[config.mk]
export PLATFORM = ihp-sg13g2
export DESIGN_NAME = ntsc_packer
export DESIGN_NICKNAME = d
export VERILOG_FILES = /design/src/rtl/ntsc_packer.sv
export SDC_FILE = /design/constraint.sdc
export NUM_CORES = 1
export LEC_CHECK = 0
export ABC_AREA = 1
export BUFFER_PORTS_ARGS = -buffer_cell sg13g2_buf_2
export CAP_MARGIN = 20
export CORE_ASPECT_RATIO = 1.4
export CORE_UTILIZATION = 55
export DETAILED_ROUTE_END_ITERATION = 8
export GPL_ROUTABILITY_DRIVEN = 0
export PLACE_DENSITY = 0.76
export SLEW_MARGIN = 20
export SYNTH_ARGS = -nofsm -noshare
export SYNTH_HDL_FRONTEND = slang
export SYNTH_SLANG_ARGS = --single-unit
[constraint.sdc]
create_clock -name clock -period 3.08 [get_ports clock]
set_input_delay 0.616 -clock clock [delete_from_list [all_inputs] [get_ports clock]]
set_output_delay 0.616 -clock clock [all_outputs]
set_load 0.005 [all_outputs]
[src/rtl/ntsc_packer.sv]
// Packs PACK truncated NTSC pixels into one memory word and queues finished words
// in a small FIFO drained through the ntsc_flag / done_ntsc handshake.
module ntsc_packer #(
  parameter int PIX_W     = 12,
  parameter int PACK      = 3,
  parameter int DEPTH     = 4,
  parameter int LOG_DEPTH = 2,
  localparam int MEM_W    = PACK * PIX_W
) (
  input  logic               clock,
  input  logic               reset,
  input  logic               frame_start,
  input  logic               pixel_valid,
  input  logic [PIX_W-1:0]   pixel,
  output logic               ntsc_flag,
  output logic [MEM_W-1:0]   ntsc_pixel,
  input  logic               done_ntsc,
  output logic               overflow,
  output logic [15:0]        word_count
);

  localparam int SLOT_W = (PACK > 1) ? $clog2(PACK) : 1;
  localparam logic [SLOT_W-1:0]  LAST_SLOT = SLOT_W'(PACK - 1);
  localparam logic [LOG_DEPTH:0] FULL_CNT  = (LOG_DEPTH + 1)'(DEPTH);

  // Packer state
  logic [SLOT_W-1:0] slot;
  logic [SLOT_W-1:0] slot_eff;
  logic [SLOT_W-1:0] slot_next;
  logic [MEM_W-1:0]  shreg;
  logic [MEM_W-1:0]  word_next;
  logic              frame_restart;
  logic              word_done;

  // FIFO state
  logic [MEM_W-1:0]     mem [DEPTH];
  logic [LOG_DEPTH-1:0] wr_ptr;
  logic [LOG_DEPTH-1:0] rd_ptr;
  logic [LOG_DEPTH:0]   count;
  logic                 push_ok;
  logic                 pop;

  assign frame_restart = pixel_valid && frame_start;

  // A restarting frame discards the partial word and lands its pixel in slot 0.
  always_comb begin
    slot_eff  = frame_restart ? '0 : slot;
    word_next = frame_restart ? '0 : shreg;
    for (int i = 0; i < PACK; i++) begin
      if (slot_eff == SLOT_W'(i)) begin
        word_next[MEM_W-1-i*PIX_W -: PIX_W] = pixel;
      end
    end
    word_done = pixel_valid && (slot_eff == LAST_SLOT);
    slot_next = word_done ? '0 : slot_eff + SLOT_W'(1);
  end

  always_ff @(posedge clock or negedge reset) begin
    if (!reset) begin
      slot  <= '0;
      shreg <= '0;
    end else if (pixel_valid) begin
      slot  <= slot_next;
      shreg <= word_done ? '0 : word_next;
    end
  end

  // Handshake: ntsc_flag high means ntsc_pixel holds a valid word; the consumer
  // takes it by raising done_ntsc, and the word is removed at that clock edge.
  // done_ntsc while ntsc_flag is low has no effect.
  assign ntsc_flag  = (count != '0);
  assign ntsc_pixel = ntsc_flag ? mem[rd_ptr] : '0;
  assign pop        = done_ntsc && ntsc_flag;
  // A simultaneous pop frees the slot, so a full FIFO still accepts that push.
  assign push_ok    = word_done && ((count < FULL_CNT) || pop);

  always_ff @(posedge clock) begin
    if (push_ok) begin
      mem[wr_ptr] <= word_next;
    end
  end

  always_ff @(posedge clock or negedge reset) begin
    if (!reset) begin
      wr_ptr <= '0;
      rd_ptr <= '0;
      count  <= '0;
    end else begin
      if (push_ok) begin
        wr_ptr <= wr_ptr + LOG_DEPTH'(1);
      end
      if (pop) begin
        rd_ptr <= rd_ptr + LOG_DEPTH'(1);
      end
      case ({push_ok, pop})
        2'b10:   count <= count + (LOG_DEPTH + 1)'(1);
        2'b01:   count <= count - (LOG_DEPTH + 1)'(1);
        default: count <= count;
      endcase
    end
  end

  always_ff @(posedge clock or negedge reset) begin
    if (!reset) begin
      overflow   <= 1'b0;
      word_count <= '0;
    end else begin
      if (word_done && !push_ok) begin
        overflow <= 1'b1;
      end
      if (frame_restart) begin
        word_count <= '0;
      end else if (pop && (word_count != 16'hFFFF)) begin
        word_count <= word_count + 16'd1;
      end
    end
  end

endmodule
==> summary.txt, run 1 <==
STA
  – Clk_skew: 5.97 ps
  – Max Clock Freq: 0.412 GHz
  – Max-fanout violation count: 0
  – Fraction of the cycle the final worst path needs: 78.9%
  – Finish-stage setup viols: 0
  – Worst slew pin tran: 473 ps
  – RSZ-0062 raised after global routing: no
  – Headroom to the max-slew limit: 81.1%
  – Max Slew Vio Count: 0
  – Minimum hold slack: 272 ps
  – Final hold viol count: 0
  – Setup TNS: 0 ps
  – Tmin final: 2430 ps

Pwr
  – Reg power frac: 53.8%
  – Clock share of power: 22.9%
  – Lkg Pwr: 801 nW
  – Pwr dens: 452 nW/um^2
  – Int Power: 7.23 mW
  – Power share of the combinational group: 23.3%
  – Worst VDD drop: 5.38 mV
  – Switching power total: 2.34 mW
  – Sw frac: 24.4%

Worst setup path
  – Crit path max-delay cell type: dfrbpq_1
  – CP top delay family: buffers and inverters
  – Startpoint types: flop
  – Critical path peak fanout: 8
  – CP peak stage delay: 290 ps
  – Critical path buffer and inverter count: 5
  – Critical path type: flop to output port
  – WP data arrival: 1810 ps
  – CP Cell Sequence: inv_1 > buf_4 > buf_1 > buf_1 > a21oi_1 > o21ai_1 > a21oi_1 > buf_2
  – Data required, critical path: 2460 ps
  – Critical Path End Type: output port

CTS
  – CTS resizes: 0
  – H-tree levels: 2
  – Number of CTS-inserted buffers: 31
  – CTS Hold Bufs: 0
  – CTS root buf: buf_8
  – CTS tree: built
  – Max clock buf depth: 3
  – Worst-path clk slew: 30 ps
  – Clock sink count: 206
  – Skew-Pair Late Insertion Delay: 290 ps
  – Number of setup buffers added after CTS: 0

Synth
  – Compound-gate portion of the synthesized area: 16.9%
  – Xor-xnor portion of the synthesized cell area: 0.406%
  – Combinational family with the most area after synthesis: compound AO/OA/AOI/OAI gates
  – Main flop type after synthesis: dfrbpq_1
  – Post-synthesis mux area share: 7.31%
  – Syn. warnings: 1
  – Unique cell type count in the Yosys netlist: 22
  – Mapped Cells: 1090
  – Cell Area, Synth: 17900 um^2
  – Yosys reg bits: 206
  – Top-area cell type share of the netlist area: 56.5%
  – Most frequent cell after synthesis: dfrbpq_1
  – Avg Inst Size Synth: 16.4 um^2
  – Post-synthesis sequential area ratio: 56.5%
  – Most frequent cells after synthesis: dfrbpq_1 (206), o21ai_1 (200), inv_1 (150), nand2_1 (150), a21oi_1 (131)
  – Top post-synthesis cells by area: dfrbpq_1 (56%), o21ai_1 (10%), mux2_1 (7.3%)
  – Area leader, netlist: dfrbpq_1
  – Simple-gate share of the synthesized area: 11.1%

Die
  – Area of the core: 32100 um^2
  – Ports: 71
  – TAP cells: 0
  – Die Ht: 248 um
  – DIE AREA: 46500 um^2
  – Core Rows: 56
  – Die W: 187 um
  – Initial Utilization: 55.7%

Detailed routing
  – DR pass1 iterations: 4
  – Drt total wl: 33600 um
  – Via density: 5.88
  – Avg WL per Cell: 24.4 um
  – Initial detailed-routing violation count: 428
  – Metal4 routed WL: 1210 um
  – Metal3 wire length: 14100 um
  – Vias: 8088
  – Routed Antenna Nets: 0
  – DRC errors left: 0
  – WL Metal2: 18200 um

Global routing
  – Global-route wire length before repair: 52600 um
  – GRT overflow: 0
  – All-layer global routing usage: 9.49%
  – Largest net degree at the start of global routing: 9
  – Initial antenna violation count: 0
  – Vias in the first global route: 7918

Run status
  – Status: finished clean

Placed design
  – Post-DP HPWL: 25500 um
  – PortBufs: 70

Final layout
  – Final net count: 1391
  – Area Overhead vs Synth: 18.6%
  – Layout cell share with drive strength beyond 1: 8.29%
  – ANT cells: 0

Worst hold path
  – Worst hold path class: flop to flop

Run
  – Maxcap violations: 0
[power groups by stage]
stage          Clock [mW]  Sequential [mW]  Combinational (mW)
6_report             2.19             5.15                2.23
5_1_grt              2.29             5.21                2.52
4_1_cts              2.20             5.15                2.25
3_5_place_dp            0             5.18                2.23
3_3_place_gp            0             5.15                2.18
2_1_floorplan           0             5.08                1.42
[layout by cell type, fill, tap and decap left out]
master / instances
nor3_2: 3
xnor2_1: 5
buf_2: 72
o21ai_1: 200
buf_16: 28
nor4_1: 1
nand3_1: 46
nor2b_1: 1
nand4_1: 4
a21o_1: 1
a21oi_1: 131
buf_4: 1
nand2_1: 150
nor2_1: 21
nand2_2: 3
nor3_1: 18
buf_1: 110
inv_1: 150
tiehi: 144
buf_8: 5
mux2_1: 72
nand2b_1: 1
dfrbpq_1: 206
inv_2: 2
[per-layer routing]
metal	up-vias	part of all wire (%)	global-route usage (%)
Metal1	4195	-	-
Metal2	3700	54	25.3
Metal3	191	42	14.0
Metal4	2	3.6	0.0866
Metal5	-	0.17	0
[per-stage QoR]
step | utilization (%) | power, mW | cell area (um^2) | worst slack (ps) | cells
after floorplan | - | 6.50 | 18900 | 1120 | 1233
after global placement | 61.7 | 7.33 | 19800 | 650 | 1341
after detailed placement | 61.7 | 7.41 | 19800 | 548 | 1341
after CTS | 66.0 | 9.61 | 21200 | 634 | 1375
after global routing | 66.0 | 10.0 | 21200 | 505 | 1375
final | 66.0 | 9.57 | 21200 | 651 | 1375
[final timing paths]
path / start / endpoint / slack [ps] / cells after the start
worst max-delay path: rd_ptr[0] / ntsc_pixel[35] / 650 / 8
worst min-delay path: shreg[5] / shreg[5] / 270 / 2
worst min register to register: shreg[5] / shreg[5] / 270 / 2
worst max register to register: word_count[0] / word_count[13] / 1070 / 12
max in group asynchronous: reset / shreg[18] / 1790 / 4
min in group asynchronous: reset / word_count[9] / 520 / 1
[area by class of cell]
class                      count  area, um^2
clock buffer                  33        1390
multi-input combinational    657        6370
fill                        1580       10900
tie                          144        1050
sequential                   206       10100
clock inverter                 1        7.26
timing repair buffer         183        1470
inverter                     151         824
[worst min-delay path: cells and delay by family (launching register included)]
| family | cells | cell delay, ps |
|---|---|---|
| buffers and inverters | 1 | 20 |
| DFF | 1 | 180 |
| and+or+nand+nor | 1 | 40 |
[logic make-up after synthesis]
| kind of cell | count (synthesis) |
|---|---|
| buf+inv | 226 |
| flops | 206 |
| other cells | 1 |
| compound gates | 332 |
| mux | 72 |
| simple gates | 248 |
| xor+xnor | 5 |
[state kept, by name, summed over array words and instances (netlist names)]
signal	count
word_count	16
shreg	36
wr_ptr	2
overflow	1
slot	2
rd_ptr	2
mem	144
count	3
Power figures use the tool's default switching activity.
==> inputs of run 2 (changes only) <==
- ABC_AREA: 1 -> 0
- CORE_UTILIZATION: 55 -> 54
- PLACE_DENSITY: 0.76 -> 0.78
- clock period: 3.08 -> 2 ns (I/O delays scaled with it)
==> run 2 against run 1 <==
Effect of this change: clock skew up 5.7 ps; count of clock-buffer cells in the layout is the same; wire length down 9.7%; largest cell class unchanged.
==> summary.txt, run 2 <==
CTS
  – H-tree levels: 2 (unchanged)
  – CTS tree: built
  – Number of setup buffers added after CTS: 0 (unchanged)
  – Skew-Pair Late Insertion Delay: 300 ps (about the same)
  – CTS Hold Bufs: 0 (unchanged)
  – Clock sink count: 206 (unchanged)
  – Worst-path clk slew: 30 ps (about the same)
  – Number of CTS-inserted buffers: 31 (unchanged)
  – CTS resizes: 0 (unchanged)
  – Max clock buf depth: 3 (unchanged)
  – CTS root buf: buf_8

Worst hold path
  – Hold EP: shreg[3]
  – Hold path depth: 2 (unchanged)
  – Worst hold path class: flop to flop
  – Hold Path Origin: shreg[3]

STA
  – Worst slew pin tran: 378 ps (-95.2 ps)
  – Setup TNS: 0 ps (unchanged)
  – Max Slew Vio Count: 0 (unchanged)
  – Finish-stage setup viols: 0 (unchanged)
  – Headroom to the max-slew limit: 84.9% (+3.8 points)
  – Max Clock Freq: 0.545 GHz
  – Fraction of the cycle the final worst path needs: 91.7%
  – Max-fanout violation count: 0 (unchanged)
  – Tmin final: 1830 ps
  – RSZ-0062 raised after global routing: no
  – Clk_skew: 11.6 ps (+5.66 ps)
  – Final hold viol count: 0 (unchanged)

Global routing
  – Vias in the first global route: 6796 (-14%)
  – Initial antenna violation count: 0 (unchanged)
  – GRT overflow: 0 (unchanged)
  – Global-route wire length before repair: 47700 um (-9.3%)
  – Largest net degree at the start of global routing: 9 (unchanged)
  – All-layer global routing usage: 8.48% (-1.0 points)

Die
  – Die W: 190 um (+1.4%)
  – Initial Utilization: 54.5% (-1.1 points)
  – Area of the core: 33300 um^2 (+3.7%)
  – DIE AREA: 47900 um^2 (+2.9%)
  – Die Ht: 252 um (+1.5%)
  – Ports: 71 (unchanged)
  – TAP cells: 0 (unchanged)
  – Core Rows: 57 (+1.8%)

Detailed routing
  – Avg WL per Cell: 29.4 um (+20%)
  – DR pass1 iterations: 4 (unchanged)
  – Routed Antenna Nets: 0 (unchanged)
  – Vias: 6300 (-22%)
  – Drt total wl: 30300 um (-9.7%)
  – DRC errors left: 0 (unchanged)
  – Via density: 6.10 (+3.8%)
  – Initial detailed-routing violation count: 344 (-20%)

Synth
  – Unique cell type count in the Yosys netlist: 35 (+59%)
  – Main flop type after synthesis: dfrbpq_1
  – Cell Area, Synth: 18200 um^2 (+1.6%)
  – Post-synthesis sequential area ratio: 55.6% (-0.90 points)
  – Top post-synthesis cells by area: dfrbpq_1 (56%), mux2_1 (17%), mux4_1 (7.6%)
  – Yosys reg bits: 206 (unchanged)
  – Mapped Cells: 763 (-30%)
  – Syn. warnings: 1 (unchanged)
  – Top-area cell type share of the netlist area: 55.6% (-0.90 points)
  – Most frequent cells after synthesis: dfrbpq_1 (206), mux2_1 (172), and2_1 (66)
  – Avg Inst Size Synth: 23.8 um^2 (+45%)
  – Area leader, netlist: dfrbpq_1
  – Most frequent cell after synthesis: dfrbpq_1

Worst setup path
  – FF-to-FF setup slack: 420 ps (-650 ps)
  – R2R Path End: mem[2][18]
  – CP peak stage delay: 370 ps (+80 ps)
  – CP Cell Sequence: buf_2 > mux4_1 > and2_1 > buf_2
  – Crit path max-delay cell type: dfrbpq_1
  – R2r startpoint: slot[0]
  – Critical path type: flop to output port
  – WP data arrival: 1430 ps (-380 ps)
  – Startpoint types: flop
  – Critical Path End Type: output port
  – Most used cell, CP: buf_2
  – Data required, critical path: 1600 ps (-860 ps)
  – Critical path peak fanout: 8 (unchanged)
  – Reg2reg path depth: 6 (-6)

Pwr
  – Pwr Total: 12.8 mW (+34%)
  – Pwr dens: 607 nW/um^2 (+34%)
  – Worst VDD drop: 11.0 mV (+100%)
  – Lkg Pwr: 909 nW (+13%)

Final layout
  – Final net count: 1048 (-25%)
  – Multi-input logic area: 7020 um^2 (+10%)
  – Layout cell share with drive strength beyond 1: 13.2% (+4.9 points)
  – Most frequent cells in the layout: dfrbpq_1 (206), mux2_1 (172), tiehi (144)
  – Reg area: 10100 um^2 (unchanged)
  – Commonest non-fill, non-tap cell in the layout: dfrbpq_1
  – Fill count: 1547 (-2.1%)
  – Register with the most flip-flops: mem
  – Post-layout util: 63.3% (-2.7 points)
  – ANT cells: 0 (unchanged)
  – Area Overhead vs Synth: 16.0%
  – Largest registers: mem (144), shreg (36), word_count (16)
  – Number of flip-flops in the largest register: 144 (unchanged)

Run status
  – Status: finished clean

Placed design
  – PortBufs: 70 (unchanged)
  – Post-DP HPWL: 23300 um (-8.6%)

Run
  – Maxcap violations: 0 (unchanged)
[run 2: cell count changes after synthesis, moves of 66 or more]
| cell | change |
|---|---|
| nand2_1 | -144 |
| a21oi_1 | -115 |
| o21ai_1 | -176 |
| mux2_1 | +100 |
| and2_1 | +66 |
| inv_1 | -117 |
[run 2: final cells by class]
class	instances	area share, %
flip-flops and latches	206	47.9
multi-input cells	462	33.3
clock buffers	33	6.59
repair buffers	153	6.38
tie cells	144	4.96
inverters	33	0.852
clock inverters	1	0.0344
[run 2: report_power, final]
part	internal, mW	switching, mW
Clock	2.21	1.17
Combinational	1.56	0.913
Sequential	6.61	0.330
Total	10.4	2.41
[run 2: worst max-delay path, delay by kind of cell (launching register included)]
kind	cells	cell delay [ps]
flip-flops	1	370
buffers and inverters	2	370
multiplexers	1	300
AND/OR/NAND/NOR	1	80
[run 2: cell families after synthesis]
| family | Yosys count | synth area share [%] |
|---|---|---|
| XOR/XNOR | 5 | 0.400 |
| buffers and inverters | 94 | 5.76 |
| other | 1 | 0.0400 |
| flip-flops | 206 | 55.6 |
| AND/OR/NAND/NOR | 178 | 9.28 |
| AO/OA/AOI/OAI | 71 | 4.23 |
| multiplexers | 208 | 24.7 |
[run 2: metal layers]
layer   up-vias  track usage [%]  routed length, um
Metal3      109             12.7              12700
Metal2     2898             22.1              16900
Metal4        0           0.0822                752
Metal5        -                0                  0
Metal1     3293                -                  -
[run 2: worst max path at each step]
stage | start | to | depth (start not counted)
after floorplan | rd_ptr[0] | ntsc_pixel[26] | 5
after global placement | pixel_valid | mem[0][22] | 7
after detailed placement | frame_start | mem[2][18] | 7
after CTS | rd_ptr[0] | ntsc_pixel[23] | 4
after global routing | count[0] | ntsc_pixel[24] | 6
final | rd_ptr[0] | ntsc_pixel[23] | 4
[run 2: through the flow]
step | cell area [um^2] | std cells | setup WS [ps] | hold slack (ps)
6_report | 21100 | 1032 | 165 | 274
4_1_cts | 21100 | 1032 | 121 | 275
3_3_place_gp | 19700 | 998 | 281 | 264
3_5_place_dp | 19700 | 998 | 271 | 266
2_1_floorplan | 19200 | 906 | 645 | 255
5_1_grt | 21100 | 1032 | 23.3 | 284
==> inputs of run 3 (changes only) <==
- CORE_UTILIZATION: 54 -> 55
- PLACE_DENSITY: 0.78 -> 0.76
- clock period: 2 -> 1.9 ns (I/O delays scaled with it)
==> run 3 against run 2 <==
Effect of this change: final cell count is 0.29% higher; first-iteration DRC count is 3.8% lower; clock power is 6% higher; clock skew is 4.0 ps lower; final area hardly changed; utilization is 1.8 points higher; flip-flop and latch count stayed put; critical path type unchanged; highest routed layer unchanged.
==> summary.txt, run 3 (synthesized netlist as in run 2, its figures left out) <==
Run status
  – Status: finished clean

CTS
  – Skew-Pair Late Insertion Delay: 300 ps (about the same)
  – CTS Hold Bufs: 0 (unchanged)
  – Worst-path clk slew: 30 ps (about the same)
  – CTS root buf: buf_8
  – H-tree levels: 2 (unchanged)
  – Clock sink count: 206 (unchanged)
  – Number of CTS-inserted buffers: 31 (unchanged)
  – Max clock buf depth: 3 (unchanged)
  – CTS tree: built

STA
  – Clk_skew: 7.65 ps (-3.98 ps)
  – Max Clock Freq: 0.555 GHz
  – Finish-stage setup viols: 0 (unchanged)
  – Final setup margin: 97.9 ps (-67.5 ps)
  – Max-fanout violation count: 0 (unchanged)
  – Setup TNS: 0 ps (unchanged)
  – Final hold viol count: 0 (unchanged)
  – RSZ-0062 raised after global routing: no
  – Worst slew pin tran: 350 ps (-27.9 ps)
  – Headroom to the max-slew limit: 86.0% (+1.1 points)
  – Fraction of the cycle the final worst path needs: 94.8%
  – Minimum hold slack: 277 ps (+3.14 ps)
  – Tmin final: 1800 ps
  – Max Slew Vio Count: 0 (unchanged)

Detailed routing
  – Initial detailed-routing violation count: 331 (-3.8%)
  – Avg WL per Cell: 29.9 um (+1.7%)
  – DRC errors left: 0 (unchanged)
  – Routed Antenna Nets: 0 (unchanged)
  – Drt total wl: 30900 um (+2.0%)
  – Via density: 6.10 (about the same)
  – DR pass1 iterations: 4 (unchanged)
  – Vias: 6318 (+0.29%)

Worst setup path
  – CP endpoint: ntsc_pixel[15]
  – Critical path buffer and inverter count: 2 (unchanged)
  – Critical Path End Type: output port
  – R2r startpoint: slot[1]
  – Data required, critical path: 1520 ps (-80 ps)
  – WP depth: 4 (unchanged)
  – Startpoint types: flop
  – Critical path peak fanout: 8 (unchanged)
  – WP data arrival: 1420 ps (about the same)
  – CP peak stage delay: 360 ps (about the same)
  – Crit path max-delay cell type: dfrbpq_1
  – FF-to-FF setup slack: 380 ps (-40 ps)
  – CP Cell Sequence: buf_2 > mux4_1 > and2_1 > buf_2
  – Critical path type: flop to output port
  – R2R Path End: mem[0][4]
  – Most used cell, CP: buf_2
  – Reg2reg path depth: 6 (unchanged)
  – Worst setup path start: rd_ptr[0]
  – CP top delay family: buffers and inverters

Final layout
  – Largest registers: mem (144), shreg (36), word_count (16)
  – Final net count: 1051 (+0.29%)
  – Fill count: 1501 (-3.0%)
  – Number of flip-flops in the largest register: 144 (unchanged)
  – Most frequent cells in the layout: dfrbpq_1 (206), mux2_1 (172), tiehi (144)
  – Register with the most flip-flops: mem
  – ANT cells: 0 (unchanged)
  – Commonest non-fill, non-tap cell in the layout: dfrbpq_1
  – Final instance area: 21100 um^2 (about the same)
  – Area Overhead vs Synth: 16.1% (about the same)
  – Reg area: 10100 um^2 (unchanged)
  – Post-layout util: 65.1% (+1.8 points)
  – Layout cell share with drive strength beyond 1: 13.4% (+0.25 points)
  – Multi-input logic area: 7020 um^2 (unchanged)

Die
  – Die W: 189 um (-0.74%)
  – Area of the core: 32400 um^2 (-2.7%)
  – DIE AREA: 47200 um^2 (-1.5%)
  – TAP cells: 0 (unchanged)
  – Ports: 71 (unchanged)
  – Initial Utilization: 56.0% (+1.5 points)
  – Core Rows: 56 (-1.8%)
  – Die Ht: 250 um (-0.79%)

Placed design
  – Post-DP HPWL: 23200 um (-0.31%)
  – Area of placed instances: 19700 um^2 (unchanged)
  – PortBufs: 70 (unchanged)
  – Pre-CTS setup slack: 199 ps (-72.0 ps)

Global routing
  – All-layer global routing usage: 8.84% (+0.35 points)
  – Largest net degree at the start of global routing: 9 (unchanged)
  – Initial antenna violation count: 0 (unchanged)
  – Vias in the first global route: 6823 (+0.40%)
  – GRT overflow: 0 (unchanged)
  – Global-route wire length before repair: 48400 um (+1.5%)

Pwr
  – Pwr dens: 641 nW/um^2 (+5.7%)
  – Lkg Pwr: 849 nW (-6.5%)
  – Worst VDD drop: 19.9 mV (+81%)

Run
  – Maxcap violations: 0 (unchanged)

Worst hold path
  – Worst hold path class: flop to flop
## run 3: cell types whose count changed in the layout (fill, tap and decap cells not counted), sizes merged
cell,change
buf,+3
## run 3: worst min-delay path by stage
stage          slack, ps   startpoint  cells after the start       endpoint
6_report             280     shreg[1]                      2       shreg[1]
5_1_grt              280  frame_start                      2  word_count[2]
4_1_cts              270     shreg[1]                      2       shreg[1]
3_5_place_dp         270     shreg[1]                      2       shreg[1]
3_3_place_gp         260     shreg[8]                      2       shreg[8]
2_1_floorplan        250     shreg[0]                      2       shreg[0]
## run 3: stage by stage
step / cells / total power, mW
after floorplan: 906 / 9.32
after global placement: 999 / 9.98
after detailed placement: 999 / 10.0
after CTS: 1033 / 13.6
after global routing: 1035 / 14.0
final: 1035 / 13.5
## run 3: timing repair
action / in CTS / in global routing
setup buffers: 0 / 2
endpoints found under the setup margin: 0 / 28
gates resized for setup: 0 / 1
## run 3: power breakdown
group	switching [mW]	internal [mW]	total (mW)
clock	1.23	2.32	3.56
combinational	0.983	1.67	2.65
sequential	0.360	6.96	7.32
total	2.58	11.0	13.5
## run 3: routing by layer
metal / routed length, um / vias up / global-route usage, % / share of wire [%]
Metal1: - / 3313 / - / -
Metal2: 17200 / 2926 / 23.0 / 56
Metal4: 473 / 0 / 0 / 1.5
Metal3: 13300 / 79 / 13.5 / 43
Metal5: 0 / - / 0 / 0
## run 3: area by class of cell
| class | count | share of cell area, % |
|---|---|---|
| flip-flops and latches | 206 | 47.8 |
| multi-input cells | 462 | 33.3 |
| clock buffers | 33 | 6.58 |
| repair buffers | 156 | 6.44 |
| tie cells | 144 | 4.96 |
| inverters | 33 | 0.860 |
| clock inverters | 1 | 0.0344 |
## run 3: worst register-to-register path: stages (launching register included)
cell and delay (ps):
dfrbpq_1 230, nor2b_2 220, nand3_1 210, nor3_2 120, buf_1 190, buf_2 220
mux2_1 200
